$ cat config.mk
export PLATFORM = ihp-sg13g2
export DESIGN_NAME = shift_unit_arbiter_flat
export DESIGN_NICKNAME = d
export VERILOG_FILES = /design/src/rtl/shift_unit_arbiter_if.sv /design/src/rtl/shift_unit_arbiter.sv /design/src/flat_wrapper.sv
export SDC_FILE = /design/constraint.sdc
export NUM_CORES = 1
export LEC_CHECK = 0
export BUFFER_PORTS_ARGS = -buffer_cell sg13g2_buf_4
export CORE_MARGIN = 20
export CORE_UTILIZATION = 25
export CTS_CLUSTER_SIZE = 5
export DETAILED_ROUTE_END_ITERATION = 10
export PLACE_DENSITY = 0.45
export RECOVER_POWER = 100
export SETUP_SLACK_MARGIN = 0.02
export SLEW_MARGIN = 20
export SYNTH_ARGS = -nofsm -noshare
export SYNTH_HDL_FRONTEND = slang
export SYNTH_SLANG_ARGS = --single-unit
$ cat constraint.sdc
create_clock -name clk -period 0.9 [get_ports clk]
set_input_delay 0.135 -clock clk [delete_from_list [all_inputs] [get_ports clk]]
set_output_delay 0.135 -clock clk [all_outputs]
set_load 0.005 [all_outputs]
$ cat src/rtl/shift_unit_arbiter_if.sv
// Requester, shifter and response signals shared by shift_unit_arbiter and its neighbours.
interface shift_unit_arbiter_if #(
  parameter int unsigned N = 8
);
  logic         req0_valid;
  logic [N-1:0] req0_a;
  logic [N-1:0] req0_b;
  logic         req0_ready;
  logic         req1_valid;
  logic [N-1:0] req1_a;
  logic [N-1:0] req1_b;
  logic         req1_ready;
  logic [N-1:0] sh_a;
  logic [N-1:0] sh_b;
  logic [N-1:0] sh_out;
  logic         rsp_valid;
  logic         rsp_id;
  logic [N-1:0] rsp_data;
  logic         rsp_ready;
  logic         busy;

  modport slave (
    input  req0_valid, req0_a, req0_b, req1_valid, req1_a, req1_b, sh_out, rsp_ready,
    output req0_ready, req1_ready, sh_a, sh_b, rsp_valid, rsp_id, rsp_data, busy
  );

  modport master (
    output req0_valid, req0_a, req0_b, req1_valid, req1_a, req1_b, sh_out, rsp_ready,
    input  req0_ready, req1_ready, sh_a, sh_b, rsp_valid, rsp_id, rsp_data, busy
  );
endinterface

$ cat src/rtl/shift_unit_arbiter.sv
// Arbitrates two requesters onto one external logical-right shifter and returns tagged results.
// Define SHARB_ROUND_ROBIN_EN for round-robin tie breaking; default is fixed priority to req0.
module shift_unit_arbiter #(
  parameter int unsigned N = 8
) (
  input logic                 clk,
  input logic                 rst,
  shift_unit_arbiter_if.slave bus
);

  typedef enum logic [1:0] {
    S_IDLE  = 2'd0,
    S_ISSUE = 2'd1,
    S_RESP  = 2'd2
  } state_t;

  state_t       r_state;
  state_t       w_state_nxt;
  logic [N-1:0] r_sh_a;
  logic [N-1:0] r_sh_b;
  logic         r_cur_id;
  logic         r_rsp_valid;
  logic         r_rsp_id;
  logic [N-1:0] r_rsp_data;
  logic         r_busy;
  logic         w_grant;
  logic         w_grant_id;
  logic         w_req0_ready;
  logic         w_req1_ready;
`ifdef SHARB_ROUND_ROBIN_EN
  logic         r_last_grant;
`endif

  // Winner selection; only meaningful when at least one valid is high
  always_comb begin
    w_grant_id = !bus.req0_valid;
`ifdef SHARB_ROUND_ROBIN_EN
    if (bus.req0_valid && bus.req1_valid) begin
      w_grant_id = !r_last_grant;
    end
`endif
  end

  // Next state and same-cycle ready
  always_comb begin
    w_state_nxt  = r_state;
    w_grant      = 1'b0;
    w_req0_ready = 1'b0;
    w_req1_ready = 1'b0;
    case (r_state)
      S_IDLE: begin
        if ((bus.req0_valid || bus.req1_valid) && !rst) begin
          w_grant      = 1'b1;
          w_req0_ready = !w_grant_id;
          w_req1_ready = w_grant_id;
          w_state_nxt  = S_ISSUE;
        end
      end
      S_ISSUE: w_state_nxt = S_RESP;
      S_RESP: begin
        if (r_rsp_valid && bus.rsp_ready) begin
          w_state_nxt = S_IDLE;
        end
      end
      default: w_state_nxt = S_IDLE;
    endcase
  end

  always_ff @(posedge clk) begin
    if (rst) begin
      r_state     <= S_IDLE;
      r_sh_a      <= '0;
      r_sh_b      <= '0;
      r_cur_id    <= 1'b0;
      r_rsp_valid <= 1'b0;
      r_rsp_id    <= 1'b0;
      r_rsp_data  <= '0;
      r_busy      <= 1'b0;
`ifdef SHARB_ROUND_ROBIN_EN
      r_last_grant <= 1'b1;
`endif
    end else begin
      r_state <= w_state_nxt;
      r_busy  <= (w_state_nxt != S_IDLE);
      if (w_grant) begin
        r_sh_a   <= w_grant_id ? bus.req1_a : bus.req0_a;
        r_sh_b   <= w_grant_id ? bus.req1_b : bus.req0_b;
        r_cur_id <= w_grant_id;
`ifdef SHARB_ROUND_ROBIN_EN
        r_last_grant <= w_grant_id;
`endif
      end
      if (r_state == S_ISSUE) begin
        r_rsp_data  <= bus.sh_out;
        r_rsp_id    <= r_cur_id;
        r_rsp_valid <= 1'b1;
      end else if ((r_state == S_RESP) && bus.rsp_ready) begin
        r_rsp_valid <= 1'b0;
      end
    end
  end

  assign bus.req0_ready = w_req0_ready;
  assign bus.req1_ready = w_req1_ready;
  assign bus.sh_a       = r_sh_a;
  assign bus.sh_b       = r_sh_b;
  assign bus.rsp_valid  = r_rsp_valid;
  assign bus.rsp_id     = r_rsp_id;
  assign bus.rsp_data   = r_rsp_data;
  assign bus.busy       = r_busy;

endmodule
$ cat src/flat_wrapper.sv
// flat-port wrapper written by rule: the top's interface ports become plain ports
module shift_unit_arbiter_flat 
#(
  parameter int unsigned N = 8
)
  (clk, rst, bus_req0_valid, bus_req0_a, bus_req0_b, bus_req1_valid, bus_req1_a, bus_req1_b, bus_sh_out, bus_rsp_ready, bus_req0_ready, bus_req1_ready, bus_sh_a, bus_sh_b, bus_rsp_valid, bus_rsp_id, bus_rsp_data, bus_busy);
  shift_unit_arbiter_if #(.N(N)) bus_i ();
  input logic clk;
  input logic rst;
  input wire logic [$bits(bus_i.req0_valid)-1:0] bus_req0_valid;
  input wire logic [$bits(bus_i.req0_a)-1:0] bus_req0_a;
  input wire logic [$bits(bus_i.req0_b)-1:0] bus_req0_b;
  input wire logic [$bits(bus_i.req1_valid)-1:0] bus_req1_valid;
  input wire logic [$bits(bus_i.req1_a)-1:0] bus_req1_a;
  input wire logic [$bits(bus_i.req1_b)-1:0] bus_req1_b;
  input wire logic [$bits(bus_i.sh_out)-1:0] bus_sh_out;
  input wire logic [$bits(bus_i.rsp_ready)-1:0] bus_rsp_ready;
  output wire logic [$bits(bus_i.req0_ready)-1:0] bus_req0_ready;
  output wire logic [$bits(bus_i.req1_ready)-1:0] bus_req1_ready;
  output wire logic [$bits(bus_i.sh_a)-1:0] bus_sh_a;
  output wire logic [$bits(bus_i.sh_b)-1:0] bus_sh_b;
  output wire logic [$bits(bus_i.rsp_valid)-1:0] bus_rsp_valid;
  output wire logic [$bits(bus_i.rsp_id)-1:0] bus_rsp_id;
  output wire logic [$bits(bus_i.rsp_data)-1:0] bus_rsp_data;
  output wire logic [$bits(bus_i.busy)-1:0] bus_busy;
  assign bus_i.req0_valid = bus_req0_valid;
  assign bus_i.req0_a = bus_req0_a;
  assign bus_i.req0_b = bus_req0_b;
  assign bus_i.req1_valid = bus_req1_valid;
  assign bus_i.req1_a = bus_req1_a;
  assign bus_i.req1_b = bus_req1_b;
  assign bus_i.sh_out = bus_sh_out;
  assign bus_i.rsp_ready = bus_rsp_ready;
  assign bus_req0_ready = bus_i.req0_ready;
  assign bus_req1_ready = bus_i.req1_ready;
  assign bus_sh_a = bus_i.sh_a;
  assign bus_sh_b = bus_i.sh_b;
  assign bus_rsp_valid = bus_i.rsp_valid;
  assign bus_rsp_id = bus_i.rsp_id;
  assign bus_rsp_data = bus_i.rsp_data;
  assign bus_busy = bus_i.busy;
  shift_unit_arbiter #(.N(N)) u_core (.clk(clk), .rst(rst), .bus(bus_i));
endmodule
==> flow_summary.json, run 1 <==
{
  "drt-pass1-iter-count": 4,
  "fin_crit_sh_pct": 111,
  "grt_pass1_wl_um": 10200,
  "min_path_type": "input port to flop",
  "worst_clock_skew_ps": 4.61,
  "wl_metal2_um": 4150,
  "gp_congestion": 0.549,
  "taps": 0,
  "combPwrFrac_pct": 18.8,
  "nFillCells": 647,
  "setup_ws_ps": -99.7,
  "clock_path_buffers": 2,
  "drc": 0,
  "cts_tree": "done",
  "yosys_warnings": 1,
  "whs_path_depth": 3,
  "layout-drive-gt1-share_pct": 28.2,
  "netlist_top_cells_count": "32 x mux2_1, 30 x dfrbpq_1, 19 x nand2_1, 18 x nor2b_1, 11 x a21oi_1",
  "numPortBuffers": 73,
  "fin_total_pwr_mw": 3.32,
  "utilization_pct": 42.1,
  "reg2regPathDepth": 8,
  "hp-start": "bus_sh_out[6]",
  "yosysSeqAreaShare_pct": 53.8,
  "synth-seq-cells": 30,
  "rows": 26,
  "finalHoldViolations": 0,
  "switching_share_pct": 16.8,
  "synth_flop_cell": "dfrbpq_1",
  "p_leak_nw": 395,
  "cp_max_fo": 2,
  "cp-start-kind": "flop",
  "setup_viol": 4,
  "hold_end": "u_core.bus.rsp_data[6]$_SDFFE_PP0P_",
  "clkSlewWorstSetupHoldPaths_ps": 40,
  "initial_utilization_pct": 26.7,
  "multi_input_area_mm2": 0.00110,
  "regArea_mm2": 0.00147,
  "p_sw_mw": 0.557,
  "synth.area.top_cells": "dfrbpq_1 54%, mux2_1 21%, nor2b_1 6.0%",
  "syn_to_final_growth_pct": 57.9,
  "reg2reg_from": "u_core.r_state[0]$_SDFF_PP0_",
  "drv_fanout": 0,
  "place_hpwl_um": 5550,
  "ant_nets": 0,
  "worstPathRequired_ps": 760,
  "ios": 74,
  "antennaDiodeCount": 0,
  "critPathArrivalTime_ps": 860,
  "crit_type": "flop to primary output",
  "powerDensity_mw_per_mm2": 770,
  "syn_avg_cell_area_um2": 20.7,
  "maxSlewHeadroom_pct": 90.7,
  "ir_worst_vdd_v": 0.00426,
  "numCtsBuffers": 9,
  "syn_area_mm2": 0.00273,
  "die_h_um": 145,
  "clk_latency_ps": 220,
  "clock-root-buffer": "buf_4",
  "drv_cap": 0,
  "status": "finished with violations",
  "die_area_mm2": 0.0209,
  "cts.sinks": 30,
  "overflow": 0,
  "p_int_mw": 2.76,
  "num_vias": 1215,
  "fin_tns_setup_ps": -201,
  "worst_pin_slew_ps": 234,
  "violations": "setup timing",
  "critPathCaptureType": "primary output",
  "drv_slew": 0,
  "wl_metal3_um": 2600,
  "r2r_end": "u_core.r_cur_id$_SDFFE_PP0P_",
  "fin_area_mm2": 0.00431,
  "r2r_setup_slack_ps": -30,
  "htree_levels": 3,
  "netlist_instances": 132,
  "dpl_cell_area_mm2": 0.00399,
  "whs_ps": 80.9,
  "rsz0062_at_grt": "yes",
  "max_freq_ghz": 1.00,
  "synth_area_leader_cell": "dfrbpq_1",
  "antenna_found_initial": 0,
  "fin_nets": 307,
  "gr-usage-all-layers_pct": 4.61,
  "synth_top_area_share_pct": 53.8,
  "wl_metal4_um": 9,
  "drtIter0Drc": 41,
  "via_per_inst": 4.64,
  "wirelength_um": 6770,
  "synth_cell_types": 20,
  "grt_pass1_vias": 1409,
  "p_clk_share_pct": 20.6,
  "p_seq_share_pct": 60.6,
  "coreArea_mm2": 0.0102,
  "die_w_um": 145,
  "yosysMostFrequentCell": "mux2_1",
  "final.min_clock_period_ps": 1000,
  "cts_hold_buf": 0,
  "wl_per_cell_um": 25.8,
  "grt_max_degree": 9
}
[layout make-up]
class	instances	area share, %
clock buffer	9	3.03
clock inverter	2	0.252
inverter	2	0.252
multi-input combinational	90	25.6
sequential	30	34.1
tie	30	5.05
timing repair buffer	99	31.7
[cells in the final DEF (no fill, tap or decap), drive strengths merged, types with 2 or more instances in the layout]
cell | Yosys | final
nor3 | 2 | 2
tiehi | 1 | 30
buf | 9 | 81
inv | 2 | 4
mux2 | 32 | 32
dfrbpq | 30 | 30
nor2b | 18 | 18
a21oi | 11 | 11
nor2 | 2 | 2
dlygate4sd2 | 0 | 26
nand2 | 20 | 20
[worst max-delay path: stages (launching register included)]
cell      delay, ps
dfrbpq_2        190
nor3_2          110
buf_1            90
buf_1            60
and2_1           90
buf_4            90
[kinds of logic (layout without fill, tap and decap cells)]
group                  Yosys count  in the layout  synth area share (%)
AO/OA/AOI/OAI                   13             13                  4.52
buffers and inverters           11            112                  6.24
AND/OR/NAND/NOR                 45             45                  13.9
flip-flops                      30             30                  53.8
multiplexers                    32             32                  21.2
other                            1             30                 0.266
[worst max path at each step]
stage / start / to / slack (ps)
3_3_place_gp: bus_req0_valid / u_core.bus.sh_a[0]$_SDFFE_PP0P_ / 20
6_report: u_core.r_state[0]$_SDFF_PP0_ / bus_req0_ready / -100
5_1_grt: u_core.r_state[0]$_SDFF_PP0_ / bus_req0_ready / -160
3_5_place_dp: bus_req0_valid / u_core.bus.sh_a[0]$_SDFFE_PP0P_ / 9
4_1_cts: u_core.r_state[0]$_SDFF_PP0_ / bus_req1_ready / -80
2_1_floorplan: bus_req0_valid / u_core.bus.sh_b[2]$_SDFFE_PP0P_ / 90
[what timing repair did]
item	CTS	global route
pin swaps	2	3
endpoints found under the setup margin	6	26
setup buffers	9	2
resized for setup	7	16
[registers in the layout (all words and copies together) (netlist names)]
name,count
u_core.r_cur_id,1
u_core.r_state,2
u_core.bus.sh_a,8
u_core.bus.rsp_data,8
u_core.bus.rsp_id,1
u_core.bus.sh_b,8
u_core.bus.rsp_valid,1
u_core.bus.busy,1
[power groups by stage]
stage	clock (mW)	sequential, mW	combinational, mW
3_5_place_dp	0	2.04	0.582
2_1_floorplan	0	2.03	0.278
6_report	0.685	2.01	0.624
4_1_cts	0.720	2.02	0.623
5_1_grt	0.767	2.02	0.679
3_3_place_gp	0	2.04	0.573
[metrics by stage]
step / worst slack (ps) / cells
after floorplan: 93.2 / 161
after global placement: 17.0 / 242
after detailed placement: 8.65 / 242
after CTS: -82.3 / 262
after global routing: -162 / 262
final: -99.7 / 262
[metal layers]
layer | part of all wire, % | track usage, % | vias up
Metal3 | 38 | 6.45 | 4
Metal2 | 61 | 12.8 | 516
Metal1 | - | - | 695
Metal4 | 0.13 | 0 | 0
Metal5 | 0 | 0 | -
(Power assumes the default switching activity.)
==> run 2, diff against run 1 <==
Settings changed: BUFFER_PORTS_ARGS -buffer_cell sg13g2_buf_4 to not set, CELL_PAD_IN_SITES_DETAIL_PLACEMENT set to 0, CELL_PAD_IN_SITES_GLOBAL_PLACEMENT set to 1, DONT_BUFFER_PORTS set to 1.
==> run 2 against run 1 <==
The flow now finishes without violations. Clock skew is 0.59 ps higher. Critical path depth is 1 lower. Worst setup slack better by 130 ps. First-iteration DRC count is 54% lower. Total power is 7.3% lower. Design area is 26% lower. Flip-flop and latch count stayed put. Via count is 22% lower. Non-clock buffer count is 81 lower.
==> flow_summary.json, run 2 (synthesis gave the netlist of run 1 again) <==
{
  "status": "finished clean",
  "htree_levels": 3,
  "nFillCells": 681,
  "ant_nets": 0,
  "critPathArrivalTime_ps": 740,
  "drt-pass1-iter-count": 4,
  "cp_max_fo": 2,
  "grt_pass1_wl_um": 8350,
  "drv_cap": 0,
  "worst_pin_slew_ps": 174,
  "powerDensity_mw_per_mm2": 965,
  "drc": 0,
  "whs_ps": 25.9,
  "fin_total_pwr_mw": 3.08,
  "grt_pass1_vias": 1055,
  "coreArea_mm2": 0.0102,
  "drv_fanout": 0,
  "maxSlewHeadroom_pct": 93.1,
  "final.min_clock_period_ps": 873,
  "final_cell_mix": "32 x mux2_1, 30 x dfrbpq_1, 30 x tiehi",
  "max_stage_delay_ps": 180,
  "setup_viol": 0,
  "critPathCaptureType": "primary output",
  "antenna_found_initial": 0,
  "finalHoldViolations": 0,
  "antennaDiodeCount": 0,
  "clkSlewWorstSetupHoldPaths_ps": 40,
  "wirelength_um": 5830,
  "worst_clock_skew_ps": 5.21,
  "clock_path_buffers": 2,
  "die_w_um": 145,
  "min_path_type": "input port to flop",
  "die_area_mm2": 0.0209,
  "num_vias": 945,
  "clk_latency_ps": 220,
  "die_h_um": 145,
  "drv_slew": 0,
  "grt_max_degree": 20,
  "taps": 0,
  "overflow": 0,
  "metal3_usage_pct": 6.49,
  "gr-usage-all-layers_pct": 3.95,
  "fin_crit_sh_pct": 97.0,
  "path_cells": "nor3_2, nand2_2, buf_8, nor2_2",
  "drtIter0Drc": 19,
  "cp-start-kind": "flop",
  "max_freq_ghz": 1.15,
  "via_per_inst": 5.22,
  "syn_to_final_growth_pct": 16.9,
  "fin_nets": 226,
  "crit_type": "flop to primary output",
  "initial_utilization_pct": 26.7,
  "cts.sinks": 30,
  "p_leak_nw": 454,
  "cts_tree": "done",
  "numCtsBuffers": 9,
  "layout-drive-gt1-share_pct": 12.2,
  "place_hpwl_um": 4530,
  "clock-root-buffer": "buf_4",
  "use_metal4_pct": 0,
  "ios": 74,
  "busiest_layer": "Metal2",
  "numPortBuffers": 0,
  "wl_per_cell_um": 32.2,
  "rsz0062_at_grt": "yes",
  "final_common_cell": "mux2_1",
  "slowest_stage": "dfrbpq_1",
  "dpl.cell_count": 160,
  "gp_congestion": 0.556,
  "fin_cells": 181,
  "ir_worst_vdd_v": 0.00465,
  "worstPathRequired_ps": 760,
  "rows": 26,
  "metal2_usage_pct": 9.67
}
[run 2: critical path, delay by kind of cell (launching register included)]
family / cells / cell delay, ps
flops: 1 / 180
simple gates: 3 / 250
buf+inv: 1 / 90
[run 2: power breakdown]
| group | switching [mW] | internal [mW] | total, mW |
|---|---|---|---|
| combinational | 0.124 | 0.221 | 0.345 |
| sequential | 0.0625 | 1.98 | 2.04 |
| clock | 0.324 | 0.371 | 0.696 |
| total | 0.511 | 2.57 | 3.08 |
[run 2: final cells by class]
class | count | area [um^2] | area share, %
multi-input combinational | 90 | 1100 | 34.4
tie | 30 | 218 | 6.82
clock buffer | 9 | 131 | 4.09
timing repair buffer | 18 | 254 | 7.95
sequential | 30 | 1470 | 46.0
inverter | 2 | 10.9 | 0.341
clock inverter | 2 | 10.9 | 0.341
[run 2: path summary, 6_finish.rpt]
check | cells past startpoint | end | slack, ps | start
setup reg to reg | 6 | u_core.bus.sh_b[7]$_SDFFE_PP0P_ | 30 | u_core.r_state[1]$_SDFF_PP0_
setup / recovery | 4 | bus_req1_ready | 30 | u_core.r_state[1]$_SDFF_PP0_
hold / removal | 2 | u_core.bus.rsp_data[5]$_SDFFE_PP0P_ | 30 | bus_sh_out[5]
hold reg to reg | 2 | u_core.r_cur_id$_SDFFE_PP0P_ | 300 | u_core.r_cur_id$_SDFFE_PP0P_
[run 2: stage by stage]
stage / cell area, um^2 / util (%) / setup WS (ps) / TNS, ps
after CTS: 3080 / 30.1 / -25.2 / -25.2
final: 3190 / 31.2 / 26.7 / 0
after global placement: 2870 / 28.0 / 79.1 / 0
after global routing: 3190 / 31.2 / -61.0 / -342
after floorplan: 2940 / - / 93.2 / 0
after detailed placement: 2870 / 28.0 / 58.8 / 0
[run 2: layer usage]
metal / up-vias / wire (um)
Metal3: 4 / 2680
Metal5: - / 0
Metal2: 403 / 3140
Metal4: 0 / 17
Metal1: 538 / -
[run 2: what timing repair did]
action | in CTS | in global routing
gates resized for setup | 4 | 9
setup endpoints to repair | 2 | 22
endpoints found under the hold margin | 13 | 1
pin swaps | 3 | 2
setup buffers | 3 | 2
hold buffers | 2 | 1
gates cloned | 0 | 0
==> run 3, diff against run 2 <==
Settings changed: ABC_AREA set to 1, PLACE_DENSITY 0.45 to 0.47.
==> run 3 against run 2 <==
The run now ends with setup timing unresolved. Worst hold slack lost 6.2 ps. First-iteration DRC count rose by 140%. Clock power is essentially flat. Non-clock buffer count increased by 6. Critical path depth rose by 2. Clock skew is 3.3 ps lower. Global-route usage rose by 0.38 points. Routed wire length up 9.7%.
==> flow_summary.json, run 3 <==
{
  "max_freq_ghz": 1.09,
  "htree_levels": 3,
  "min_path_type": "input port to flop",
  "ir_worst_vdd_v": 0.00455,
  "dpl.cell_count": 220,
  "synth_compound_area_share_pct": 12.5,
  "wl_metal2_um": 3610,
  "worstPathRequired_ps": 760,
  "drv_fanout": 0,
  "grt_pass1_vias": 1329,
  "fin_nets": 286,
  "drv_cap": 0,
  "taps": 0,
  "netlist_instances": 186,
  "whs_ps": 19.7,
  "maxSlewHeadroom_pct": 93.7,
  "finalHoldViolations": 0,
  "muxShareOfSynthArea_pct": 0,
  "grt_pass1_wl_um": 9580,
  "layout-drive-gt1-share_pct": 19.1,
  "drtIter0Drc": 45,
  "synth_area_leader_cell": "dfrbpq_1",
  "cp-start-kind": "flop",
  "wl_per_cell_um": 26.5,
  "cp_max_fo": 2,
  "critPathArrivalTime_ps": 790,
  "clk_latency_ps": 220,
  "synth_cell_types": 14,
  "synth.area.top_cells": "dfrbpq_1 53%, nand2_1 13%, o21ai_1 8.5%",
  "drt-pass1-iter-count": 4,
  "wl_metal3_um": 2780,
  "yosysSeqAreaShare_pct": 53.3,
  "cts.sinks": 30,
  "worst_pin_slew_ps": 159,
  "yosys_warnings": 1,
  "syn_avg_cell_area_um2": 14.8,
  "syn_to_final_growth_pct": 21.8,
  "numCtsBuffers": 9,
  "final_common_cell": "nand2_1",
  "antennaDiodeCount": 0,
  "wirelength_um": 6400,
  "setup_viol": 2,
  "netlist_top_cells_count": "50 x nand2_1, 30 x dfrbpq_1, 26 x o21ai_1, 23 x nor2_1, 18 x nor2_2",
  "ios": 74,
  "setup_ws_ps": -20.7,
  "final.min_clock_period_ps": 921,
  "drv_slew": 0,
  "clock_path_buffers": 2,
  "ant_nets": 0,
  "synth-seq-cells": 30,
  "syn_area_mm2": 0.00276,
  "rows": 27,
  "clock-root-buffer": "buf_4",
  "numPortBuffers": 0,
  "violations": "setup timing",
  "initial_utilization_pct": 25.8,
  "die_area_mm2": 0.0210,
  "coreArea_mm2": 0.0107,
  "fin_crit_sh_pct": 102,
  "grt_max_degree": 19,
  "num_vias": 1244,
  "gp_congestion": 0.563,
  "fin_total_pwr_mw": 3.12,
  "gr-usage-all-layers_pct": 4.32,
  "overflow": 0,
  "wl_metal4_um": 9,
  "clkSlewWorstSetupHoldPaths_ps": 40,
  "antenna_found_initial": 0,
  "yosysMostFrequentCell": "nand2_1",
  "critPathCaptureType": "primary output",
  "powerDensity_mw_per_mm2": 929,
  "place_hpwl_um": 5190,
  "final_cell_mix": "50 x nand2_1, 30 x tiehi, 28 x dfrbpq_1",
  "yosys.area_share.simple_pct": 27.4,
  "p_leak_nw": 465,
  "synth_flop_cell": "dfrbpq_1",
  "die_h_um": 145,
  "crit_type": "flop to primary output",
  "synth_xor_area_share_pct": 0,
  "synth_comb_area_leader": "simple AND/OR/NAND/NOR gates",
  "reg2regPathDepth": 7,
  "synth_top_area_share_pct": 53.3,
  "via_per_inst": 5.16,
  "fin_cells": 241,
  "rsz0062_at_grt": "yes",
  "drc": 0,
  "whs_path_depth": 2,
  "die_w_um": 145,
  "status": "finished with violations",
  "cts_tree": "done",
  "worst_clock_skew_ps": 1.87
}
## run 3: cell count changes after synthesis, moves of 2 or more
cell / change
nand2_1: +31
buf_1: +2
nor2_2: +18
buf_16: -2
nor2b_1: -17
o21ai_1: +25
nor2_1: +21
inv_1: +10
mux2_1: -32
## run 3: final timing paths
path	startpoint	to	slack, ps
setup / recovery	u_core.r_state[0]$_SDFF_PP0_	bus_req0_ready	-20
hold / removal	bus_sh_out[4]	u_core.bus.rsp_data[4]$_SDFFE_PP0P_	20
setup reg to reg	u_core.r_state[0]$_SDFF_PP0_	u_core.bus.sh_a[1]$_SDFFE_PP0P_	20
hold reg to reg	u_core.r_cur_id$_SDFFE_PP0P_	u_core.bus.rsp_id$_SDFFE_PP0P_	310
## run 3: worst max-delay path, cell delays in order (launching register included)
cell	delay [ps]
dfrbpq_2	190
nor2_2	60
nand2_2	50
nor2_2	90
buf_8	100
inv_4	20
nor2_2	50
## run 3: repair_timing
item | 4_1_cts | 5_1_grt
pin swaps | 3 | 3
gates resized for setup | 9 | 10
endpoints found under the setup margin | 2 | 26
setup buffers | 5 | 1
hold buffers | 1 | 4
endpoints found under the hold margin | 3 | 4
## run 3: kinds of logic after synthesis
logic type / count (synthesis)
AOI/OAI and AO/OA: 38
buffers and inverters: 23
DFF: 30
other: 1
and+or+nand+nor: 94
## run 3: per-layer routing
layer   global-route usage (%)  vias up  part of all wire, %
Metal1                       -      687                    -
Metal3                    6.73        4                   43
Metal4                       0        0                 0.14
Metal2                    11.1      553                   56
Metal5                       0        -                    0
## run 3: final cells by class
cell class                      instances  area [um^2]
Tie cell                               30          218
Multi-Input combinational cell        132         1110
Inverter                               14         94.3
Sequential cell                        30         1470
Fill cell                             751         7320
Clock buffer                            9          131
Clock inverter                          2         10.9
Timing Repair Buffer                   24          327
## run 3: where the power goes
part / switching [mW] / internal [mW] / total, mW
clock network: 0.328 / 0.371 / 0.699
logic: 0.208 / 0.180 / 0.388
registers: 0.0658 / 1.97 / 2.04
total: 0.601 / 2.52 / 3.12
## run 3: through the flow
| stage | cell area (um^2) | setup TNS [ps] | worst slack (ps) | util (%) |
|---|---|---|---|---|
| 6_report | 3360 | -41.2 | -20.7 | 31.5 |
| 5_1_grt | 3360 | -424 | -84.5 | 31.5 |
| 4_1_cts | 3230 | -76.7 | -39.0 | 30.2 |
| 3_5_place_dp | 3000 | 0 | 45.3 | 28.1 |
| 3_3_place_gp | 3000 | 0 | 59.2 | 28.1 |
| 2_1_floorplan | 3010 | 0 | 24.4 | - |
